===== config.mk =====
export PLATFORM = ihp-sg13g2
export DESIGN_NAME = fetch_stage_flat
export DESIGN_NICKNAME = d
export VERILOG_FILES = /design/src/rtl/fetch_stage_if.sv /design/src/rtl/fetch_stage.sv /design/src/flat_wrapper.sv
export SDC_FILE = /design/constraint.sdc
export NUM_CORES = 1
export LEC_CHECK = 0
export BUFFER_PORTS_ARGS = -buffer_cell sg13g2_buf_4
export CAP_MARGIN = 20
export CORE_MARGIN = 18
export CORE_UTILIZATION = 38
export CTS_CLUSTER_DIAMETER = 80
export DETAILED_ROUTE_END_ITERATION = 7
export RECOVER_POWER = 50
export SLEW_MARGIN = 20
export SYNTH_ARGS = -nofsm -noshare
export SYNTH_HDL_FRONTEND = slang
export SYNTH_SLANG_ARGS = --single-unit
export TNS_END_PERCENT = 5

===== constraint.sdc =====
create_clock -name clk -period 1.7 [get_ports clk]
set_input_delay 0.34 -clock clk [delete_from_list [all_inputs] [get_ports clk]]
set_output_delay 0.34 -clock clk [all_outputs]
set_load 0.005 [all_outputs]

===== src/rtl/fetch_stage_if.sv =====
// Bundle of the fetch stage's instruction-memory bus, the hazard/redirect
// controls and the IF/ID head outputs. The fetch stage takes the master
// side; the surrounding pipeline and memory take the slave side.
interface fetch_stage_if #(
    parameter int WIDTH = 32
);
    logic             imem_req;
    logic [WIDTH-1:0] imem_addr;
    logic             imem_rvalid;
    logic [WIDTH-1:0] imem_rdata;
    logic             StallF;
    logic             PCSrcE;
    logic [WIDTH-1:0] PCTargetE;
    logic             ValidF;
    logic [WIDTH-1:0] InstrF;
    logic [WIDTH-1:0] PCF;
    logic [WIDTH-1:0] PCPlus4F;

    modport master (
        output imem_req, imem_addr,
        input  imem_rvalid, imem_rdata,
        input  StallF, PCSrcE, PCTargetE,
        output ValidF, InstrF, PCF, PCPlus4F
    );

    modport slave (
        input  imem_req, imem_addr,
        output imem_rvalid, imem_rdata,
        output StallF, PCSrcE, PCTargetE,
        input  ValidF, InstrF, PCF, PCPlus4F
    );
endinterface


===== src/rtl/fetch_stage.sv =====
// Instruction fetch stage: keeps the fetch PC, issues one request at a time
// to a variable-latency instruction memory, and queues returned words in a
// small FIFO whose head feeds the IF/ID register. A redirect from Execute
// flushes the queue and discards any response still in flight.
module fetch_stage #(
    parameter int               WIDTH    = 32,
    parameter logic [WIDTH-1:0] RESET_PC = '0,
    parameter int               DEPTH    = 2
) (
    input  logic          clk,
    input  logic          rst_n,
    fetch_stage_if.master bus
);
    localparam int             AW       = $clog2(DEPTH);
    localparam logic [AW:0]    FULL_CNT = (AW+1)'(DEPTH);
    localparam logic [AW:0]    CNT_ONE  = (AW+1)'(1);
    localparam logic [AW-1:0]  PTR_ONE  = AW'(1);
    localparam logic [WIDTH-1:0] FOUR   = WIDTH'(4);

    typedef enum logic [1:0] {
        IDLE = 2'd0,
        WAIT = 2'd1,
        DROP = 2'd2
    } state_t;

    state_t           state_q;
    state_t           state_d;
    logic [WIDTH-1:0] pc_fetch;
    logic [WIDTH-1:0] instr_mem [DEPTH];
    logic [WIDTH-1:0] pc_mem    [DEPTH];
    logic [AW-1:0]    rd_ptr;
    logic [AW-1:0]    wr_ptr;
    logic [AW:0]      count;
    logic             req;
    logic             push;
    logic             pop;
    logic             head_vld;

    assign head_vld = (count != '0);
    assign pop      = head_vld && !bus.StallF && !bus.PCSrcE;

    // Next-state and request/push decode; a redirect overrides everything.
    always_comb begin
        state_d = state_q;
        req     = 1'b0;
        push    = 1'b0;
        if (bus.PCSrcE) begin
            case (state_q)
                WAIT:    state_d = bus.imem_rvalid ? IDLE : DROP;
                DROP:    state_d = bus.imem_rvalid ? IDLE : DROP;
                default: state_d = IDLE;
            endcase
        end else begin
            case (state_q)
                IDLE: begin
                    // Full check deliberately ignores a same-cycle pop.
                    if (rst_n && (count < FULL_CNT)) begin
                        req     = 1'b1;
                        state_d = WAIT;
                    end
                end
                WAIT: begin
                    if (bus.imem_rvalid) begin
                        push    = 1'b1;
                        state_d = IDLE;
                    end
                end
                DROP: begin
                    if (bus.imem_rvalid) begin
                        state_d = IDLE;
                    end
                end
                default: state_d = IDLE;
            endcase
        end
    end

    // FSM state register.
    always_ff @(posedge clk or negedge rst_n) begin
        if (!rst_n) begin
            state_q <= IDLE;
        end else begin
            state_q <= state_d;
        end
    end

    // Fetch PC: load redirect target (word aligned) or advance on accepted word.
    always_ff @(posedge clk or negedge rst_n) begin
        if (!rst_n) begin
            pc_fetch <= RESET_PC;
        end else if (bus.PCSrcE) begin
            pc_fetch <= {bus.PCTargetE[WIDTH-1:2], 2'b00};
        end else if (push) begin
            pc_fetch <= pc_fetch + FOUR;
        end
    end

    // FIFO pointers and occupancy; a redirect empties the queue.
    always_ff @(posedge clk or negedge rst_n) begin
        if (!rst_n) begin
            rd_ptr <= '0;
            wr_ptr <= '0;
            count  <= '0;
        end else if (bus.PCSrcE) begin
            rd_ptr <= '0;
            wr_ptr <= '0;
            count  <= '0;
        end else begin
            if (push) begin
                wr_ptr <= wr_ptr + PTR_ONE;
            end
            if (pop) begin
                rd_ptr <= rd_ptr + PTR_ONE;
            end
            case ({push, pop})
                2'b10:   count <= count + CNT_ONE;
                2'b01:   count <= count - CNT_ONE;
                default: count <= count;
            endcase
        end
    end

    // FIFO storage; contents are only observed through the valid-gated head.
    always_ff @(posedge clk) begin
        if (push) begin
            instr_mem[wr_ptr] <= bus.imem_rdata;
            pc_mem[wr_ptr]    <= pc_fetch;
        end
    end

    assign bus.imem_req  = req;
    assign bus.imem_addr = req ? pc_fetch : '0;
    assign bus.ValidF    = head_vld;
    assign bus.InstrF    = head_vld ? instr_mem[rd_ptr] : '0;
    assign bus.PCF       = head_vld ? pc_mem[rd_ptr] : '0;
    assign bus.PCPlus4F  = head_vld ? (pc_mem[rd_ptr] + FOUR) : '0;
endmodule


===== src/flat_wrapper.sv =====
// flat-port wrapper written by rule: the top's interface ports become plain ports
module fetch_stage_flat 
#(
    parameter int               WIDTH    = 32,
    parameter logic [WIDTH-1:0] RESET_PC = '0,
    parameter int               DEPTH    = 2
)
  (clk, rst_n, bus_imem_req, bus_imem_addr, bus_imem_rvalid, bus_imem_rdata, bus_StallF, bus_PCSrcE, bus_PCTargetE, bus_ValidF, bus_InstrF, bus_PCF, bus_PCPlus4F);
  fetch_stage_if #(.WIDTH(WIDTH)) bus_i ();
  input  logic clk;
  input  logic rst_n;
  output wire logic [$bits(bus_i.imem_req)-1:0] bus_imem_req;
  output wire logic [$bits(bus_i.imem_addr)-1:0] bus_imem_addr;
  input wire logic [$bits(bus_i.imem_rvalid)-1:0] bus_imem_rvalid;
  input wire logic [$bits(bus_i.imem_rdata)-1:0] bus_imem_rdata;
  input wire logic [$bits(bus_i.StallF)-1:0] bus_StallF;
  input wire logic [$bits(bus_i.PCSrcE)-1:0] bus_PCSrcE;
  input wire logic [$bits(bus_i.PCTargetE)-1:0] bus_PCTargetE;
  output wire logic [$bits(bus_i.ValidF)-1:0] bus_ValidF;
  output wire logic [$bits(bus_i.InstrF)-1:0] bus_InstrF;
  output wire logic [$bits(bus_i.PCF)-1:0] bus_PCF;
  output wire logic [$bits(bus_i.PCPlus4F)-1:0] bus_PCPlus4F;
  assign bus_imem_req = bus_i.imem_req;
  assign bus_imem_addr = bus_i.imem_addr;
  assign bus_i.imem_rvalid = bus_imem_rvalid;
  assign bus_i.imem_rdata = bus_imem_rdata;
  assign bus_i.StallF = bus_StallF;
  assign bus_i.PCSrcE = bus_PCSrcE;
  assign bus_i.PCTargetE = bus_PCTargetE;
  assign bus_ValidF = bus_i.ValidF;
  assign bus_InstrF = bus_i.InstrF;
  assign bus_PCF = bus_i.PCF;
  assign bus_PCPlus4F = bus_i.PCPlus4F;
  fetch_stage #(.WIDTH(WIDTH), .RESET_PC(RESET_PC), .DEPTH(DEPTH)) u_core (.clk(clk), .rst_n(rst_n), .bus(bus_i));
endmodule

## After elaboration in Yosys (flattened, before gate mapping)

Memories as Yosys holds them, arrays and structs flattened.
Cells that the tools add are included.
Widths: inputs -> output; s select.

| storage, ports and cells | value |
|---|---|
| bits in registers | 38 |
| RAM bits | 128 |
| output and inout port bits | 130 |
| word-level logic and storage cells | 58 |
| memories | 2 |

| cells by class | value |
|---|---|
| add/sub/neg operators | 6 |
| $lt $le $gt $ge | 1 |
| eq/ne operators | 6 |
| multiplexer cells | 26 |
| reduce and logical (&&, ||, !) cells | 12 |

Memory list:

| memory | depth | bits a word | read ports | clocked after Yosys merged registers in | write ports | RTL line | source |
|---|---|---|---|---|---|---|---|
| u_core.instr_mem | 2 | 32 | 1 | 0 | 1 | fetch_stage.sv:29 | `logic [WIDTH-1:0] instr_mem [DEPTH];` |
| u_core.pc_mem | 2 | 32 | 1 | 0 | 1 | fetch_stage.sv:30 | `logic [WIDTH-1:0] pc_mem [DEPTH];` |

Operators with widths:

| operator | count |
|---|---|
| $mux 32 | 6 |
| $add 32x3->32 const B | 2 |
| $mux 1 | 12 |
| $mux 2 | 6 |
| $pmux 2 s2 | 2 |
| $reduce_bool 2->1 | 3 |
| $eq 2x1->1 const B | 2 |
| $eq 2x2->1 const B | 2 |
| $logic_and 1x1->1 | 3 |
| $ne 3x1->1 const B | 1 |
| $ne 3x2->1 const B | 1 |
| $reduce_bool 3->1 | 1 |
| $add 1x1->1 const B | 2 |
| $add 2x1->2 const B | 1 |
| $logic_not 1->1 | 2 |
| $logic_not 2->1 | 1 |
| $lt 2x2->1 const B | 1 |
| $reduce_and 2->1 | 1 |
| $reduce_or 2->1 | 1 |
| $sub 2x1->2 const B | 1 |

## Depth between registers and ports, before layout

Gate-level depths: netlist (run 1).

| depth | value |
|---|---|
| word-level depth | 6 |
| mapped depth | 10 |
| mapped depth without buffers | 6 |

## Worst setup path before layout (run 1)

Ideal clock, no wire load.

| path | value |
|---|---|
| path type | reg2out |
| from | register u_core.rd_ptr |
| to | output bus_PCPlus4F[29] |
| data arrival time | 1.201 ns |
| data required time | 1.360 ns |
| path slack | 0.159 ns |
| cell stages (with the launch flop) | 10 |
| cell sequence | dfrbpq_1 > buf_16 > buf_16 > nand2b_1 > o21ai_1 > buf_2 > nand4_1 > nor4_2 > xnor2_1 > nor2_1 |

| between the ends | value |
|---|---|
| cells in the longest elaborated chain, start to end | 3 |

Ends and longest elaborated chain:

| item | RTL line | source |
|---|---|---|
| start: declaration | fetch_stage.sv:31 | `logic [AW-1:0] rd_ptr;` |
| start signal: assignment | fetch_stage.sv:113 | `rd_ptr <= rd_ptr + PTR_ONE;` |
| $mem_v2 2x32 | n/a |  |
| $add 32x3->32 | fetch_stage.sv:136 | `assign bus.PCPlus4F = head_vld ? (pc_mem[rd_ptr] + FOUR) : '0;` |
| $mux 32 | fetch_stage.sv:136 |  |
| end: declaration | flat_wrapper.sv:22 | `output wire logic [$bits(bus_i.PCPlus4F)-1:0] bus_PCPlus4F;` |

Every way passes these cells.

## Worst setup path after layout (run 1)

| path | value |
|---|---|
| from | register u_core.rd_ptr |
| to | output bus_PCPlus4F[21] |

The elaborated chain is that of the path after synthesis.

==> results.md, run 1 <==
- The flow ran to the end, but the final reports show violations.
- The final reports fail on fanout limit, setup timing.
- The clock sink count is 160.
- STA puts the critical path data required time at 1.36 ns.
- The remaining max-slew budget at the tightest pin is 83.2%.
- The post-route clock skew is 0.00501 ns.
- The H-tree was split into 5 levels.
- The transition time at the pin with the least slew margin is 0.422 ns.
- The number of standard cells after synthesis is 872.
- For this run, design rule violations remaining after detail routing come to 0.
- The min-delay analysis places its worst path in the category in2reg.
- The fraction of layout instances using a drive strength above 1 is 27.5%.
- Entering global routing, the biggest net connects 17 pins.
- The static leakage power is 1350 nW.
- Summed over all nets, wire length on Metal4 after detailed routing comes to 359 um.
- The total count of hold-check failures in the final report is 0.
- Setup repair after global routing could not meet its margin everywhere.
- The total global routing overflow is 0.
- The mean post-synth cell area is 18.2 sq um.
- Summing every instance area after synthesis gives 15900 sq um.
- The core region is 40900 sq um.
- The cell that appears most often on the critical path is buf_4.
- The tightest hold margin is 0.120 ns.
- The post-layout instance area is 22100 sq um.
- The minimum clock period is 2.11 ns.
- The type of destination of the critical path is an output port.
- The number of buffers on the longest clock path is 3.
- The share of the clock period used by the worst path is 124%.
- Across the placement rows, the number of tap cells is 0.
- Using the TritonRoute via totals, the vias-per-cell ratio works out to 5.29.
- The post-detailed-route count of antenna-violating nets is 0.
- The count of distinct cell types in the synthesized netlist is 33.
- Static timing analysis puts the maximum clock frequency at 474 MHz.
- Setup violations remaining at the end of the flow were counted as 55.
- The worst-skew pair later-pin latency is 0.37 ns.
- From synthesis to final layout, the design area changed by 39.3%.
- The first global-routing pass estimated 52100 um of wire.
- The signal on the critical path passes through buf_4, nand2b_1, o21ai_1, nand4_1, buf_4, buf_8, nor3_2, buf_2, nor2b_1, nor3_2, buf_4.
- The post-layout net count is 1378.
- The count of final max-slew check failures is 0.
- The count of hold buffers inserted by post-cts repair is 0.
- After detailed routing, the total wire length is 34100 um.
- Power spread over the standard cell area amounts to 547 nW/um^2.
- The antenna diode count is 0.
- The number of max-cap violations is 0.
- In the detailed route, the total length drawn on Metal3 is 16800 um.
- The TritonCTS clock tree is built.
- The kind of launch point of the worst setup path is a register.
- The total CTS buffers is 49.
- The setup TNS is -8.42 ns.
- The design draws 0.0121 W.
- Routability-driven placement finished with a final weighted congestion of 0.560.
- Setup slack on the critical path of the routed design comes to -0.409 ns.
- The post-detailed-placement cell area is 19900 sq um.
- For this configuration, the core starts out at a cell density of 38.8%.
- The number of global-route vias before repair is 7463.
- The number of warning messages in the yosys log is 1.
- The number of max-fanout violations in the final report is 1.
- The final core utilization is 54.1%.
- The count of pins on the block boundary is 199.
- Across the VDD grid, the largest voltage drop is 0.0250 V.
- The flip-flop and latch count after synthesis is 160.
- Along the worst path, the maximum fanout reaches 5.
- The first routing iteration left 294 violations.
- The routed length per instance is 26.1 um.
- The die covers 57800 sq um.
- The maximum single-stage delay on the critical path is 0.20 ns.
- The placed wire-length estimate after detailed placement is 27200 um.
- Clock-pin slew was measured on the worst setup and hold paths at 0.02 ns.
- The x dimension of the die is 240 um.
- The first TritonRoute pass finished after 4 iterations.
- The share of the Yosys chip area taken by registers is 49.4%.
- In the global route stage, overall resource usage came out at 7.82%.
- The detailed router put a total of 16900 um of wire on Metal2.
- The port buffer count is 190.
- The clock root buffer master is buf_8.
- The initial antenna violation count is 0.
- The number of vias after detailed routing is 6918.
- The die outline height is 240 um.
- The data arrival time of the worst path is 1.77 ns.
- The setup path with the least slack is of type reg2out.
- The floorplan row count is 53.
- The slowest library cell on the worst path is dfrbpq_2.
[worst max-delay path: cells and delay by family, from the launching register on]
kind | cells | cell delay, ns
buf+inv | 5 | 0.56
simple gates | 5 | 0.48
flops | 1 | 0.20
compound gates | 1 | 0.15
[flip-flops by register name (all words and copies together) (netlist names)]
name              flops
u_core.instr_mem     64
u_core.state_q        2
u_core.pc_fetch      30
u_core.wr_ptr         1
u_core.count          2
u_core.pc_mem        60
u_core.rd_ptr         1
[cell families (layout without fill, tap and decap cells)]
kind of cell              Yosys count  in the layout  synth area share (%)
buffers and inverters              92            399                  5.34
xor gates and xnor gates           49             49                  4.48
muxes                             142            142                  16.2
AOI/OAI and AO/OA                 104            104                  6.15
and+or+nand+nor                   323            323                  18.3
DFF                               160            160                  49.4
other                               2            130                0.0915
[per-stage QoR]
stage,setup WS [ns],std cells
2_1_floorplan,0.159,1000
3_3_place_gp,-0.134,1241
3_5_place_dp,-0.141,1242
4_1_cts,-0.406,1300
5_1_grt,-0.555,1307
6_report,-0.409,1307
[layer usage]
layer	part of all wire [%]	track usage [%]
Metal5	0	0
Metal4	1.1	0
Metal2	50	17.7
Metal3	49	13.9
[layout by cell type, fill, tap and decap left out, drive strengths merged, types with 10 or more instances in the layout]
| master | instances |
|---|---|
| nand2b | 42 |
| a21oi | 55 |
| dfrbpq | 160 |
| mux2 | 142 |
| xor2 | 22 |
| buf | 388 |
| nand4 | 14 |
| o21ai | 40 |
| inv | 10 |
| tiehi | 124 |
| xnor2 | 27 |
| nand2 | 94 |
| and2 | 56 |
| nor2b | 13 |
| nor3 | 18 |
| nor2 | 39 |
| nand3 | 22 |
[Yosys cell counts, drive strengths merged]
| library cell | number | area share, % |
|---|---|---|
| nand3 | 22 | 1.3 |
| a21o | 9 | 0.72 |
| tiehi | 1 | 0.046 |
| nor2 | 39 | 1.8 |
| xnor2 | 27 | 2.5 |
| nor3 | 18 | 1.2 |
| and3 | 9 | 0.72 |
| o21ai | 40 | 2.3 |
| buf | 82 | 5.0 |
| nor4 | 8 | 0.96 |
| nand2 | 94 | 4.3 |
| xor2 | 22 | 2.0 |
| nand4 | 14 | 0.96 |
| inv | 10 | 0.34 |
| and2 | 56 | 3.2 |
| tielo | 1 | 0.046 |
| a21oi | 55 | 3.1 |
| dfrbpq | 160 | 49 |
| nand3b | 3 | 0.24 |
| and4 | 3 | 0.27 |
| nand2b | 42 | 2.4 |
| mux2 | 142 | 16 |
| nor2b | 13 | 0.74 |
| or3 | 2 | 0.16 |
[report_power, final]
group | switching (W) | internal, W | total [W]
Combinational | 0.000687 | 0.000946 | 0.00163
Sequential | 0.000321 | 0.00610 | 0.00642
Clock | 0.00125 | 0.00279 | 0.00404
[path summary, 6_finish.rpt]
check / startpoint / to / slack, ns / depth (start not counted)
worst min register to register: u_core.state_q[1] / u_core.state_q[0] / 0.31 / 1
min in group asynchronous: rst_n / u_core.pc_fetch[24] / 0.29 / 1
worst max register to register: u_core.state_q[0] / u_core.instr_mem[0][26] / 0 / 7
worst max-delay path: u_core.rd_ptr / bus_PCPlus4F[21] / -0.41 / 11
worst min-delay path: bus_imem_rvalid / u_core.state_q[1] / 0.12 / 2
max in group asynchronous: rst_n / u_core.pc_fetch[6] / 0.71 / 4
[layout make-up]
type / instances / area, sq um
clock buffers: 49 / 1500
fillers: 2207 / 18800
inverters: 10 / 58.1
multi-input cells: 618 / 7370
flip-flops and latches: 160 / 7840
tie cells: 130 / 943
repair buffers: 340 / 4390
[repair_timing]
item,4_1_cts,5_1_grt
endpoints found under the setup margin,82,105
gates resized for setup,68,51
hold endpoints to repair,0,0
pin swaps,21,19
setup buffers,9,7
Note: power is estimated with default switching activity, not from simulation.
==> run 2, diff against run 1 <==
--- a/config.mk
+++ b/config.mk
@@ -12,6 +12,7 @@
 export CTS_CLUSTER_DIAMETER = 80
 export DETAILED_ROUTE_END_ITERATION = 7
 export RECOVER_POWER = 50
+export SKIP_LAST_GASP = 1
 export SLEW_MARGIN = 20
 export SYNTH_ARGS = -nofsm -noshare
 export SYNTH_HDL_FRONTEND = slang
==> results.md, run 2 (synthesized netlist as in run 1, its figures left out) <==
- The run finished, with violations left.
- The final reports fail on fanout limit, setup timing.
- For this configuration, the core starts out at a cell density of 38.8%.
- Across the run, the number of max-cap violations was 0.
- The floorplan has 53 rows.
- Input and output buffers added on the ports amount to 190.
- The post-detailed-placement cell area is 19900 sq um.
- Counting flops per register, the top entry is u_core.instr_mem.
- The via density per instance is 5.30.
- The total global routing overflow is 0.
- The fraction of layout instances using a drive strength above 1 is 22.6%.
- The worst setup path is captured at an output port.
- The largest registers in the layout are u_core.instr_mem x64, u_core.pc_mem x60, u_core.pc_fetch x30.
- The first global-routing pass estimated 52000 um of wire.
- The post-route clock skew is 0.00524 ns.
- Detailed placement finished with a half-perimeter wire length of 27200 um.
- Static timing analysis puts the maximum clock frequency at 475 MHz.
- The die outline height is 240 um.
- Clock tree synthesis inserted a total of 49 buffers.
- The transition time at the pin with the least slew margin is 0.414 ns.
- Data on the critical path is required at its endpoint by 1.36 ns.
- The overall routing resource usage is 7.81%.
- The minimum clock period is 2.11 ns.
- The remaining max-slew budget at the tightest pin is 83.5%.
- After clock tree synthesis, the clock-pin slew on the worst setup and hold paths is 0.03 ns.
- The routability congestion estimate is 0.560.
- The maximum fanout along the worst path is 5.
- The total number of H-tree levels is 5.
- The core region area is 40900 sq um.
- The count of final max-slew check failures is 0.
- Clock tree synthesis selected as its root buffer the cell buf_8.
- The final worst slack is -0.407 ns.
- The die covers 57800 sq um.
- The count of hold buffers inserted by post-cts repair is 0.
- The share of the clock period used by the worst path is 124%.
- The number of setup violations in the final report is 84.
- Leaving out fill and tap cells, the most frequent cell in the layout is buf_4.
- The die is 240 um wide.
- The post-detailed-route count of antenna-violating nets is 0.
- In this run the count of I/O pins placed on the die edge is 199.
- The worst-skew pair later-pin latency is 0.37 ns.
- The routed length per instance is 26.0 um.
- The first TritonRoute pass finished after 4 iterations.
- The total count of hold-check failures in the final report is 0.
- For this design the ratio of total power to cell area is 554 nW/um^2.
- In this run, the number of DRC markers left after iteration 0 of detailed routing was 279.
- The post-layout instance area is 21700 sq um.
- The data arrival time of the worst path is 1.77 ns.
- The final core utilization is 53.1%.
- For this run, design rule violations remaining after detail routing come to 0.
- The worst hold path belongs to the class in2reg.
- The library cells used most frequently in the layout, excluding fill and tap cells, are 195 x buf_4, 159 x dfrbpq_1, 142 x mux2_1.
- The fill cell instance count of the final layout is 2244.
- The number of max-fanout violations in the final report is 1.
- STA classifies the critical path startpoint as a register.
- The post-layout net count is 1376.
- The initial antenna violation count is 0.
- The static leakage power is 1360 nW.
- TritonCTS built the clock tree.
- The tightest hold margin is 0.121 ns.
- The number of vias after detailed routing is 6922.
- The synthesis-to-layout area growth is 36.8%.
- The number of antenna diodes in the final layout is 0.
- Across the VDD grid, the largest voltage drop is 0.0293 V.
- Entering global routing, the biggest net connects 17 pins.
- Across the placement rows, the number of tap cells is 0.
- After detailed routing, the total wire length is 33900 um.
- The number of flip-flops under the largest register name is 64.
- Timing analysis after detailed placement gives a worst setup slack of -0.141 ns.
- The number of global-route vias before repair was 7458.
- Setup repair after global routing could not meet its margin everywhere.
- The critical path is of the reg2out type.
- No sink is reached through more buffers than the 3 on the longest clock path.
- The clock sink count is 160.
## run 2: critical path: stages (launching register included)
cell and delay, ns:
dfrbpq_2 0.20, buf_4 0.10, nand2b_1 0.09, o21ai_1 0.15, nand4_1 0.14, buf_4 0.14
buf_8 0.09, nor3_2 0.16, nand3_1 0.14, a21oi_2 0.09, buf_4 0.10
## run 2: what timing repair did
item,4_1_cts,5_1_grt
pin swaps,19,15
setup buffers,9,5
endpoints found under the setup margin,82,115
gates resized for setup,21,8
## run 2: metrics by stage
step	total power, W	cells	TNS [ns]
after floorplan	0.00738	1000	0
after global placement	0.00795	1241	-1.14
after detailed placement	0.00798	1242	-2.23
after CTS	0.0121	1300	-18.11
after global routing	0.0125	1305	-33.09
final	0.0120	1305	-16.65
## run 2: layout make-up
type / count / area [sq um] / area share (%)
Clock buffer: 49 / 1500 / 6.93
Inverter: 10 / 54.4 / 0.251
Multi-Input combinational cell: 618 / 7200 / 33.2
Sequential cell: 160 / 7840 / 36.1
Tie cell: 130 / 943 / 4.35
Timing Repair Buffer: 338 / 4150 / 19.1
## run 2: final timing paths
kind | start | endpoint | slack (ns) | cells after the start
setup / recovery | u_core.rd_ptr | bus_PCPlus4F[23] | -0.41 | 10
hold / removal | bus_imem_rvalid | u_core.state_q[1] | 0.12 | 2
setup reg to reg | u_core.state_q[0] | u_core.instr_mem[0][26] | -0.06 | 7
hold reg to reg | u_core.state_q[1] | u_core.state_q[0] | 0.30 | 1
max in group asynchronous | rst_n | u_core.pc_fetch[8] | 0.72 | 4
min in group asynchronous | rst_n | u_core.pc_fetch[24] | 0.28 | 1
## run 2: routing by layer
layer | GRT usage [%] | vias to the layer above | routed length, um
Metal5 | 0 | - | 0
Metal4 | 0 | 0 | 303
Metal3 | 13.9 | 71 | 16900
Metal2 | 17.6 | 3048 | 16800
Metal1 | - | 3803 | -
## run 2: power by group
group | internal [W] | switching (W) | total [W]
Clock | 0.00279 | 0.00125 | 0.00404
Combinational | 0.000909 | 0.000653 | 0.00156
Sequential | 0.00610 | 0.000319 | 0.00642
==> run 3, diff against run 2 <==
--- a/config.mk
+++ b/config.mk
@@ -8,7 +8,7 @@
 export BUFFER_PORTS_ARGS = -buffer_cell sg13g2_buf_4
 export CAP_MARGIN = 20
 export CORE_MARGIN = 18
-export CORE_UTILIZATION = 38
+export CORE_UTILIZATION = 40
 export CTS_CLUSTER_DIAMETER = 80
 export DETAILED_ROUTE_END_ITERATION = 7
 export RECOVER_POWER = 50
==> results.md, run 3 (synthesized netlist as in run 1, its figures left out) <==
- The transition time at the pin with the least slew margin is 0.440 ns.
- The checks that failed: fanout limit, setup timing.
- In the final layout, the share of cells above drive strength 1 is 22.2%.
- The path class of the tightest hold or removal check is in2reg.
- The floorplan row count is 52.
- From bottom edge to top edge, the die measures 235 um.
- The maximum fanout along the worst path is 8.
- TritonCTS built the clock tree.
- The register with the most flip-flops in the layout has 64 of them.
- The setup slack at placement is -0.116 ns.
- The type of destination of the critical path is an output port.
- The routing usage on Metal4 is 0%.
- The routed wire length is 33300 um.
- Once layout is done, the placed cells without fillers occupy 21600 sq um.
- The total number of H-tree levels is 5.
- The number of vias after detailed routing is 6850.
- The global routing stage identified its most utilized layer as Metal2.
- For this block, the initial DRC count from the detailed router was 266.
- In this run, CTS created clock tree buffers numbering 49.
- Setup repair after global routing could not meet its margin everywhere.
- The most common cell after layout, fill and taps aside is buf_4.
- The worst pin sits at a relative slew slack of 82.4%.
- The Metal3 track utilization from global routing is 13.8%.
- The number of max-fanout violations in the final report was 1.
- The post-detailed-route count of antenna-violating nets is 0.
- In the routed design, unresolved DRC markers number 0.
- Traced cell by cell, the critical path runs through buf_8, buf_1, nand4_1, o21ai_1, nand4_1, buf_4, buf_1, nor4_2, xor2_1, nor2_2, buf_4.
- The final worst slack is -0.457 ns.
- The worst path uses 127% of the clock period.
- The count of final max-slew check failures is 0.
- The setup path with the least slack is of type reg2out.
- The first detailed-routing pass ran for 5 iterations.
- The synthesis-to-layout area growth is 36.0%.
- Clock tree synthesis selected as its root buffer the cell buf_8.
- Global routing consumed, on the Metal2 layer, 18.6% of the routing resources.
- For this design, the slowest cell found on the critical path is dfrbpq_2.
- The die covers 55300 sq um.
- The cell family with the largest share of critical-path delay is buffers and inverters.
- The x dimension of the die is 235 um.
- The total count of hold-check failures in the final report was 0.
- The longest clock path from root to sink contains 3 buffers.
- The number of global-route vias before repair came to 7386.
- The initial antenna violation count is 0.
- In the routed layout, each cell is associated on average with a via count of 5.28.
- The count of buffers added on input and output ports is 190.
- The worst setup path is launched from a register.
- The maximum resistive drop on vdd is 0.0131 V.
- The data arrival time of the worst path is 1.82 ns.
- The routability congestion estimate is 0.554.
- The final core utilization is 55.2%.
- The static leakage power is 1250 nW.
- The number of max-cap violations is 0.
- The largest net degree at the start of global routing is 17.
- The number of setup violations in the final report is 107.
- 0 antenna diodes ended up in the layout.
- The power density over the cells is 557 nW/um^2.
- The count of hold buffers inserted by post-cts repair is 0.
- The placed wire-length estimate after detailed placement is 26800 um.
- The minimum clock period is 2.16 ns.
- Based on the critical path, the design can be clocked at up to 464 MHz.
- The clock-pin slew on the worst setup and hold paths is 0.02 ns.
- The overall routing resource usage is 7.99%.
- The effective utilization at floorplan is 40.6%.
- Ranked by flip-flop count, first place goes to u_core.instr_mem.
- The flow ran to the end, but the final reports show violations.
- At the end of the flow, the number of nets in the layout was 1369.
- The total overflow left after global routing is 0.
- The library cells used most frequently in the layout, excluding fill and tap cells, are 195 x buf_4, 159 x dfrbpq_1, 142 x mux2_1.
- After detailed routing, the average wire length per cell comes to 25.7 um.
- The worst-skew pair later-pin latency is 0.37 ns.
- The required time of the critical path is 1.36 ns.
- The largest registers in the layout are u_core.instr_mem x64, u_core.pc_mem x60, u_core.pc_fetch x30.
- The core region area is 39100 sq um.
- The inserted tap cell count is 0.
- The tightest hold margin is 0.114 ns.
- The first global-routing pass estimated 51400 um of wire.
- The count of pins on the block boundary is 199.
- The clock sink count is 160.
- Together, buffers and inverters on the worst path number 5.
- The maximum single-stage delay on the critical path is 0.21 ns.
- On the final layout, the worst clock skew is 0.00561 ns.
- The total power is 0.0120 W.
- Once placement finished, the instance area stood at 20100 sq um.
-- run 3: worst paths after layout --
kind | from | end | slack [ns] | depth (start not counted)
hold / removal | bus_imem_rvalid | u_core.state_q[1] | 0.11 | 2
setup reg to reg | u_core.state_q[0] | u_core.instr_mem[0][11] | -0.02 | 8
max in group asynchronous | rst_n | u_core.pc_fetch[2] | 0.72 | 4
setup / recovery | u_core.rd_ptr | bus_PCPlus4F[22] | -0.46 | 11
hold reg to reg | u_core.state_q[1] | u_core.state_q[0] | 0.31 | 1
min in group asynchronous | rst_n | u_core.pc_fetch[27] | 0.28 | 1
-- run 3: cell type report --
class                           instances  area, sq um
Clock buffer                           49         1500
Fill cell                            2152        17500
Inverter                               10         54.4
Multi-Input combinational cell        618         7200
Sequential cell                       160         7840
Tie cell                              130          943
Timing Repair Buffer                  331         4030
-- run 3: metal layers --
layer / routed length [um] / up-vias
Metal5: 0 / -
Metal4: 264 / 0
Metal3: 16000 / 65
Metal2: 17100 / 2995
Metal1: - / 3790
-- run 3: what timing repair did --
action	CTS	global route
pin swaps	10	8
setup buffers	1	5
resized for setup	9	7
endpoints found under the setup margin	87	105
hold endpoints to repair	0	0
-- run 3: per-stage QoR --
step	setup TNS [ns]	cells
6_report	-17.85	1298
5_1_grt	-35.51	1298
4_1_cts	-20.05	1293
3_5_place_dp	-1.35	1243
3_3_place_gp	-1.22	1243
2_1_floorplan	0	1000
-- run 3: where the power goes --
group	switching (W)	total [W]	internal (W)
Sequential	0.000328	0.00643	0.00610
Combinational	0.000661	0.00156	0.000903
Clock	0.00124	0.00403	0.00279
Total	0.00223	0.0120	0.00979
-- run 3: worst reg2reg max path, stage delays in order (launching register included) --
cell	delay, ns
dfrbpq_1	0.23
nand3b_1	0.10
buf_1	0.10
buf_1	0.19
nor3_1	0.12
buf_1	0.19
buf_1	0.28
buf_4	0.22
mux2_1	0.18
